### src/rtl/coffee_pkg.sv
// Shared types and constants for the coffee vending datapath and dispense controller.
package coffee_pkg;

  localparam int unsigned TYPE_W  = 3;
  localparam int unsigned COIN_W  = 4;
  localparam int unsigned TIMER_W = 24;

  typedef enum logic [TYPE_W-1:0] {
    ESPRESSO    = 3'd0,
    COFFEE_MILK = 3'd1,
    CAPUCCINO   = 3'd2,
    MOCACCINO   = 3'd3
  } coffee_t;

  localparam logic [COIN_W-1:0] PRICE_ESPRESSO    = 4'd3;
  localparam logic [COIN_W-1:0] PRICE_COFFEE_MILK = 4'd4;
  localparam logic [COIN_W-1:0] PRICE_CAPUCCINO   = 4'd5;
  localparam logic [COIN_W-1:0] PRICE_MOCACCINO   = 4'd7;

  typedef enum logic [2:0] {
    IDLE = 3'd0,
    BREW = 3'd1,
    PAY  = 3'd2,
    GAP  = 3'd3,
    DONE = 3'd4
  } state_t;

  // Price lookup shared with the subtractor; unknown selections cost nothing.
  function automatic logic [COIN_W-1:0] price_of(input coffee_t sel);
    case (sel)
      ESPRESSO:    price_of = PRICE_ESPRESSO;
      COFFEE_MILK: price_of = PRICE_COFFEE_MILK;
      CAPUCCINO:   price_of = PRICE_CAPUCCINO;
      MOCACCINO:   price_of = PRICE_MOCACCINO;
      default:     price_of = '0;
    endcase
  endfunction

endpackage

### src/rtl/cycle_timer.sv
// Loadable down-counter with a zero flag; times both the brew phase and the coin gaps.
module cycle_timer
  import coffee_pkg::*;
(
  input  logic               clk,
  input  logic               rst_n,
  input  logic               load,
  input  logic [TIMER_W-1:0] load_value,
  output logic               zero_c
);

  logic [TIMER_W-1:0] count;

  always_ff @(posedge clk or negedge rst_n) begin
    if (!rst_n) begin
      count <= '0;
    end else if (load) begin
      count <= load_value;
    end else if (count != '0) begin
      count <= count - TIMER_W'(1);
    end
  end

  assign zero_c = (count == '0);

endmodule

### src/rtl/coffee_dispense_ctrl.sv
// Dispense sequencer: accept/reject, timed brew, one coin per pulse change return.
// Optional refund-on-cancel path is built only when CANCEL_REFUND_EN is defined.
module coffee_dispense_ctrl
  import coffee_pkg::*;
#(
  parameter int unsigned BREW_CYCLES = 16,
  parameter int unsigned COIN_GAP    = 4
) (
  input  logic        clk,
  input  logic        rst_n,
  input  logic        start,
  input  logic        cancel,
  input  logic [2:0]  coffee_type,
  input  logic [3:0]  total_coins,
  input  logic        enable,
  input  logic [3:0]  change,
  output logic        busy,
  output logic        brewing,
  output logic        coin_out,
  output logic [3:0]  coins_left,
  output logic [2:0]  active_type,
  output logic        clear_coins,
  output logic        reject,
  output logic        done
);

  state_t              state;
  state_t              state_nx;
  logic                accept_c;
  logic                refund_c;
  logic                tmr_load_c;
  logic [TIMER_W-1:0]  tmr_value_c;
  logic                tmr_zero_c;
  logic [COIN_W-1:0]   coins_left_nx;
  logic [TYPE_W-1:0]   active_type_nx;
  logic                clear_nx;
  logic                reject_nx;
  logic                coin_nx;

  assign accept_c = start && enable;

`ifdef CANCEL_REFUND_EN
  // An accepted start always takes priority over a simultaneous cancel.
  assign refund_c = cancel && !accept_c && (total_coins != '0);
`else
  logic unused_c;
  assign refund_c = 1'b0;
  assign unused_c = ^{cancel, total_coins};
`endif

  cycle_timer u_timer (
    .clk        (clk),
    .rst_n      (rst_n),
    .load       (tmr_load_c),
    .load_value (tmr_value_c),
    .zero_c     (tmr_zero_c)
  );

  // State and registered outputs.
  always_ff @(posedge clk or negedge rst_n) begin
    if (!rst_n) begin
      state       <= IDLE;
      busy        <= 1'b0;
      brewing     <= 1'b0;
      coin_out    <= 1'b0;
      coins_left  <= '0;
      active_type <= '0;
      clear_coins <= 1'b0;
      reject      <= 1'b0;
      done        <= 1'b0;
    end else begin
      state       <= state_nx;
      busy        <= (state_nx != IDLE);
      brewing     <= (state_nx == BREW);
      coin_out    <= coin_nx;
      coins_left  <= coins_left_nx;
      active_type <= active_type_nx;
      clear_coins <= clear_nx;
      reject      <= reject_nx;
      done        <= (state_nx == DONE);
    end
  end

  // Next state and timer control.
  always_comb begin
    state_nx    = state;
    tmr_load_c  = 1'b0;
    tmr_value_c = '0;
    case (state)
      IDLE: begin
        if (accept_c) begin
          state_nx    = BREW;
          tmr_load_c  = 1'b1;
          tmr_value_c = TIMER_W'(BREW_CYCLES - 1);
        end else if (refund_c) begin
          state_nx = PAY;
        end
      end
      BREW: if (tmr_zero_c) state_nx = PAY;
      PAY: begin
        if (coins_left == '0) begin
          state_nx = DONE;
        end else begin
          state_nx    = GAP;
          tmr_load_c  = 1'b1;
          tmr_value_c = TIMER_W'(COIN_GAP - 1);
        end
      end
      GAP:     if (tmr_zero_c) state_nx = PAY;
      DONE:    state_nx = IDLE;
      default: state_nx = IDLE;
    endcase
  end

  // Next values of the datapath registers and pulses.
  always_comb begin
    coins_left_nx  = coins_left;
    active_type_nx = active_type;
    clear_nx       = 1'b0;
    reject_nx      = 1'b0;
    case (state)
      IDLE: begin
        reject_nx = start && !enable;
        if (accept_c) begin
          active_type_nx = coffee_type;
          coins_left_nx  = change;
          clear_nx       = 1'b1;
        end else if (refund_c) begin
          coins_left_nx = total_coins;
          clear_nx      = 1'b1;
        end
      end
      PAY:     if (coins_left != '0) coins_left_nx = coins_left - COIN_W'(1);
      DONE:    active_type_nx = '0;
      default: ;
    endcase
    // The coin leaves during the PAY cycle, so the pulse is set on entry.
    coin_nx = (state_nx == PAY) && (coins_left_nx != '0);
  end

endmodule

### config.mk
export PLATFORM = asap7
export DESIGN_NAME = coffee_dispense_ctrl
export DESIGN_NICKNAME = d
export VERILOG_FILES = /design/src/rtl/coffee_pkg.sv /design/src/rtl/cycle_timer.sv /design/src/rtl/coffee_dispense_ctrl.sv
export SDC_FILE = /design/constraint.sdc
export NUM_CORES = 1
export LEC_CHECK = 0
export BUFFER_PORTS_ARGS = -buffer_cell BUFx4_ASAP7_75t_R
export CORE_ASPECT_RATIO = 0.8
export CORE_UTILIZATION = 52
export CORNER = BC
export CTS_CLUSTER_DIAMETER = 15
export DETAILED_ROUTE_END_ITERATION = 8
export PLACE_DENSITY_LB_ADDON = 0.08
export SETUP_SLACK_MARGIN = 5.0
export SYNTH_ARGS = -nofsm -noshare
export SYNTH_HDL_FRONTEND = slang
export SYNTH_SLANG_ARGS = --single-unit
### constraint.sdc
# times in ps, capacitances in fF
create_clock -name clk -period 200 [get_ports clk]
set_clock_uncertainty 10 [all_clocks]
set_input_delay 30 -clock clk [delete_from_list [all_inputs] [get_ports clk]]
set_output_delay 30 -clock clk [all_outputs]
set_load 3 [all_outputs]
======== Word level (Yosys, flattened, before mapping) ========
Index checks and enable logic that the tools add are counted.
storage, ports and cells
  word-level logic and storage cells ...... 54
  flip-flop bits (word level) ............. 40
operators by class
  muxes and demuxes ....................... 19
  add/sub/neg operators ................... 2
  equal/unequal tests ..................... 8
  reductions and logical operators ........ 15
operator list
  operator                                             number
  two-way mux 24 bit                                   2
  logical NOT 24 bit                                   1
  nonzero test 24 bit                                  1
  subtractor 24 x 1 -> 24 bit (second input constant)  1
  case mux 4 bit (2 select lines)                      2
  two-way mux 3 bit                                    4
  two-way mux 4 bit                                    3
  == test 3 x 2 -> 1 bit (second input constant)       3
  case mux 3 bit (3 select lines)                      1
  nonzero test 4 bit                                   2
  == test 3 x 1 -> 1 bit (second input constant)       2
  == test 3 bit (second input constant)                2
  case mux 3 bit (2 select lines)                      1
  logical NOT 4 bit                                    1
  two-way mux 1 bit                                    4
  nonzero test 2 bit                                   2
  subtractor 4 x 1 -> 4 bit (second input constant)    1
  logical AND 1 bit                                    3
  logical NOT 3 bit                                    1
  nonzero test 3 bit                                   1
  two-way mux 2 bit                                    1
  inequality test 2 bit (second input constant)        1
  case mux 1 bit (2 select lines)                      1
  AND reduction 2 bit                                  1
  2 further kinds                                      2

======== Logic depth before layout (Yosys ltp) ========
  depth after elaboration ................. 5
  depth in mapped cells ................... 7

======== Hierarchy ========
From an unflattened synthesis, not the netlist that was laid out.
second synthesis, totals
  cell total of the unflattened synthesis .. 206
  area, all modules ....................... 33.403 um2
modules (own cells, without submodules)
  module                area an instance (um2)  seq. area each (um2)  times used  cells each
  cycle_timer           22.118                  9.098                 1           129
  coffee_dispense_ctrl  11.285                  5.686                 1           77

======== Least setup slack after synthesis ========
OpenSTA, ideal clock, no wires.
  path type ............................... reg2reg
  start point ............................. register u_timer.count[1]
  end point ............................... register u_timer.count[1]
  setup time .............................. 15.2 ps
  clock period less this slack ............ 217.7 ps
  arrival ................................. 192.6 ps
  slack ................................... -17.7 ps
  cell stages (with the launch flop) ...... 8
  required time ........................... 174.8 ps
  cell sequence ........................... DFFASRHQNx1 -> AND4x1 -> BUFx6f -> AND4x2 -> BUFx6f -> AO21x1 -> XNOR2x2 -> NAND2x1
between the ends
  cells in the longest elaborated chain, start to end .. 3
  elaborated cells between the ends (all ways) .. 5
  classes of those cells .................. 1 x add/sub; 2 x mux; 2 x reduce/logical
ends and longest elaborated chain
  item                         line               text
  start: declaration           cycle_timer.sv:12  logic [TIMER_W-1:0] count;
  start signal: assignment     cycle_timer.sv:18  count <= load_value;
  start signal: assignment     cycle_timer.sv:20  count <= count - TIMER_W'(1);
  subtractor 24 x 1 -> 24 bit  cycle_timer.sv:20
  two-way mux 24 bit           cycle_timer.sv:19  end else if (count != '0) begin
  two-way mux 24 bit           cycle_timer.sv:17  end else if (load) begin
Parallel ways exist; a longest one is shown, timed or not. The select of a mux whose other input is x is not followed.
A chain may end at the register's enable or synchronous reset.

======== Worst setup path in the final report ========
  start point ............................. register u_timer.count[10]
  end point ............................... register u_timer.count[1]
between the ends
  cells in the longest elaborated chain, start to end .. 2
ends and longest elaborated chain
  item                                 line
  nonzero test 24 bit                  cycle_timer.sv:19
  nonzero test 2 bit (no source line)  n/a
No other way between the ends.

==> results.sh <==
export IMPL_status="finished with violations"
export IMPL_violations="setup timing"
export IMPL_final_common_cell="BUFx3"
export IMPL_placed_cell_area_um2=38.33
export IMPL_seq_area_frac_synth_pct=49.39
export IMPL_drt_iter0_drc=55
export IMPL_fin_ws_ps=-5.571
export IMPL_rr_worst_depth=6
export IMPL_period_share_pct=102.8
export IMPL_reg2reg_to="u_timer.count[1]$_DFFE_PN0P_"
export IMPL_rsz0062_at_grt="yes"
export IMPL_die_w_um=10.48
export IMPL_fin_hold_ws_ps=4.156
export IMPL_cpPeakStageDelay_ps=47
export IMPL_syn_inst=191
export IMPL_core_area_um2=54.59
export IMPL_path_max_fanout=7
export IMPL_ir_drop_mv=2.881
export IMPL_cts_root_buf="BUFx2"
export IMPL_crit_top_cell="AND4x2"
export IMPL_grt_util_m3_pct=14.20
export IMPL_area_growth_pct=35.41
export IMPL_syn_avg_cell_area_um2=0.1567
export IMPL_drt_pass1_iterations=3
export IMPL_ys_warn_count=1
export IMPL_final_cell_mix="BUFx3, DFFASRHQNx1, TIEHIx1, INVx1, BUFx4"
export IMPL_slew_headroom_pct=76.29
export IMPL_dieHeight_um=8.786
export IMPL_grtUsagem4_pct=2.464
export IMPL_total_leakage_power_uw=0.02664
export IMPL_ant_nets=0
export IMPL_n_antenna_cell=0
export IMPL_setup_viol=11
export IMPL_nNetsFinal=322
export IMPL_cp_slowest_cell="DFFASRHQNx1"
export IMPL_period_needed_ps=205.6
export IMPL_drc=0
export IMPL_ys_types=36
export IMPL_cp_data_required_time_ps=215
export IMPL_hold_viol=0
export IMPL_hold_path_class="primary input to register"
export IMPL_grt_pass1_wl_um=893
export IMPL_drv_cap=0
export IMPL_track_usage_pct=7.504
export IMPL_dp_hpwl_um=398.6
export IMPL_path_buf_inv=1
export IMPL_start_util_pct=54.83
export IMPL_tritoncts="built"
export IMPL_syn_area_um2=29.93
export IMPL_drive_above_1_share_pct=44.95
export IMPL_timing_fmax_ghz=4.864
export IMPL_use_m2_pct=17.51
export IMPL_powerDensity_mw_per_mm2=9184
export IMPL_rows=24
export IMPL_final_area_um2=40.53
export IMPL_via_count=2158
export IMPL_startpoint="u_timer.count[10]$_DFFE_PN0P_"
export IMPL_cp_cell_sequence="AND4x2 > AND4x2 > BUFx6f > AO21x1 > XNOR2x2 > NAND2x1"
export IMPL_power_uw=372.3
export IMPL_endpoint="u_timer.count[1]$_DFFE_PN0P_"
export IMPL_numCtsBuffers=5
export IMPL_fillers=292
export IMPL_critical_path_class="register to register"
export IMPL_crit_family="simple AND/OR/NAND/NOR gates"
export IMPL_grt_pass1_vias=2053
export IMPL_overflow=0
export IMPL_totalWireLength_um=536
export IMPL_final_util_pct=74.25
export IMPL_tightest_slew_ps=75.87
export IMPL_cp_end_kind="register"
export IMPL_r2r_start="u_timer.count[10]$_DFFE_PN0P_"
export IMPL_synth_seq_cells=39
export IMPL_ys_flop_type="DFFASRHQNx1"
export IMPL_via_per_inst=6.079
export IMPL_worst_endpoint_arrival_ps=221
export IMPL_io_buffers=23
export IMPL_rrSetupSlack_ps=-6
export IMPL_cts_clk_slew_worst_paths_ps=28
export IMPL_clk_latency_ps=40
export IMPL_gp_congestion=0.5210
export IMPL_ys_async_sr_fraction_pct=100.0
export IMPL_cts_sinks=39
export IMPL_critPathLaunchType="register"
export IMPL_grt_most_used_layer="M2"
export IMPL_htree_levels=2
export IMPL_grt_start_max_net_pins=40
export IMPL_path_depth=6
export IMPL_setup_tns_ps=-31.99
export IMPL_wl_per_cell_um=1.510
export IMPL_final_max_slew_viol_count=0
export IMPL_die_area_um2=92.09
export IMPL_cts_path_max_buffers=2
export IMPL_ios=29
sequential cells by signal, indices dropped and copies added, names as in the netlist:
name           flops
clear_coins        1
done               1
state              2
busy               1
coin_out           1
brewing            1
coins_left         4
u_timer.count     24
reject             1
active_type        3
layout make-up:
cell class	count	area [um^2]	share of cell area, %
Inverter	25	1.123	2.770
Timing Repair Buffer	73	6.736	16.62
Multi-Input combinational cell	123	14.03	34.60
Sequential cell	39	14.78	36.47
Tie cell	39	1.706	4.209
Tap cell	48	1.400	3.453
Clock inverter	1	0.08748	0.2158
Clock buffer	7	0.6707	1.655
power breakdown:
group	total [uW]	switching, uW	internal [uW]
Sequential	172	0	172
Combinational	24.8	15.8	8.94
Clock	176	98.6	77.1
Total	372	114	258
cells in the mapped netlist (all sizes together), types with 5 or more instances:
| master | count | area, um^2 |
|---|---|---|
| INV | 25 | 1.108 |
| AND3 | 9 | 0.8019 |
| DFFASRHQN | 39 | 14.78 |
| NAND2 | 14 | 1.283 |
| AOI21 | 7 | 0.8165 |
| OA21 | 9 | 0.9185 |
| AND2 | 19 | 1.866 |
| XNOR2 | 9 | 1.458 |
| AO21 | 9 | 0.8019 |
| NOR2 | 5 | 0.4374 |
| AND4 | 12 | 1.327 |
what timing repair did:
action / CTS / global route
pin swaps: 5 / 7
hold buffers: 6 / 1
gates resized for setup: 2 / 3
setup buffers: 4 / 2
setup endpoints to repair: 16 / 24
hold endpoints to repair: 43 / 11
metrics by stage:
stage	setup WS [ps]	cells
after global routing	-9.895	355
after global placement	-3.344	334
after detailed placement	-4.537	334
after CTS	-3.900	352
after floorplan	-16.87	229
final	-5.571	355
worst min-delay path by stage:
stage               from                         end  slack, ps  cells past startpoint
2_1_floorplan      rst_n  active_type[0]$_DFFE_PN0P_          3                      0
3_3_place_gp       rst_n       clear_coins$_DFF_PN0_         33                      1
3_5_place_dp       rst_n       clear_coins$_DFF_PN0_         34                      1
4_1_cts            rst_n              done$_DFF_PN0_          1                      2
5_1_grt        change[1]     coins_left[1]$_DFF_PN0_          2                      2
6_report       change[1]     coins_left[1]$_DFF_PN0_          4                      2
kinds of logic (layout without fill, tap and decap cells):
family | Yosys count | in the layout | synth area share [%]
DFF | 39 | 39 | 49.39
xor gates and xnor gates | 9 | 9 | 4.871
buffers and inverters | 28 | 106 | 4.920
AOI/OAI and AO/OA | 43 | 43 | 17.00
and+or+nand+nor | 71 | 71 | 23.67
other | 1 | 39 | 0.1461
layer usage:
layer  vias up  wire length [um]  part of all wire (%)
M1         849                 -                     -
M2        1173               211                    39
M3         114               261                    49
M4          22                47                   8.8
M5           0                16                   3.0
M6           0                 0                     0
M7           -                 0                     0
Power figures use the tool's default switching activity.
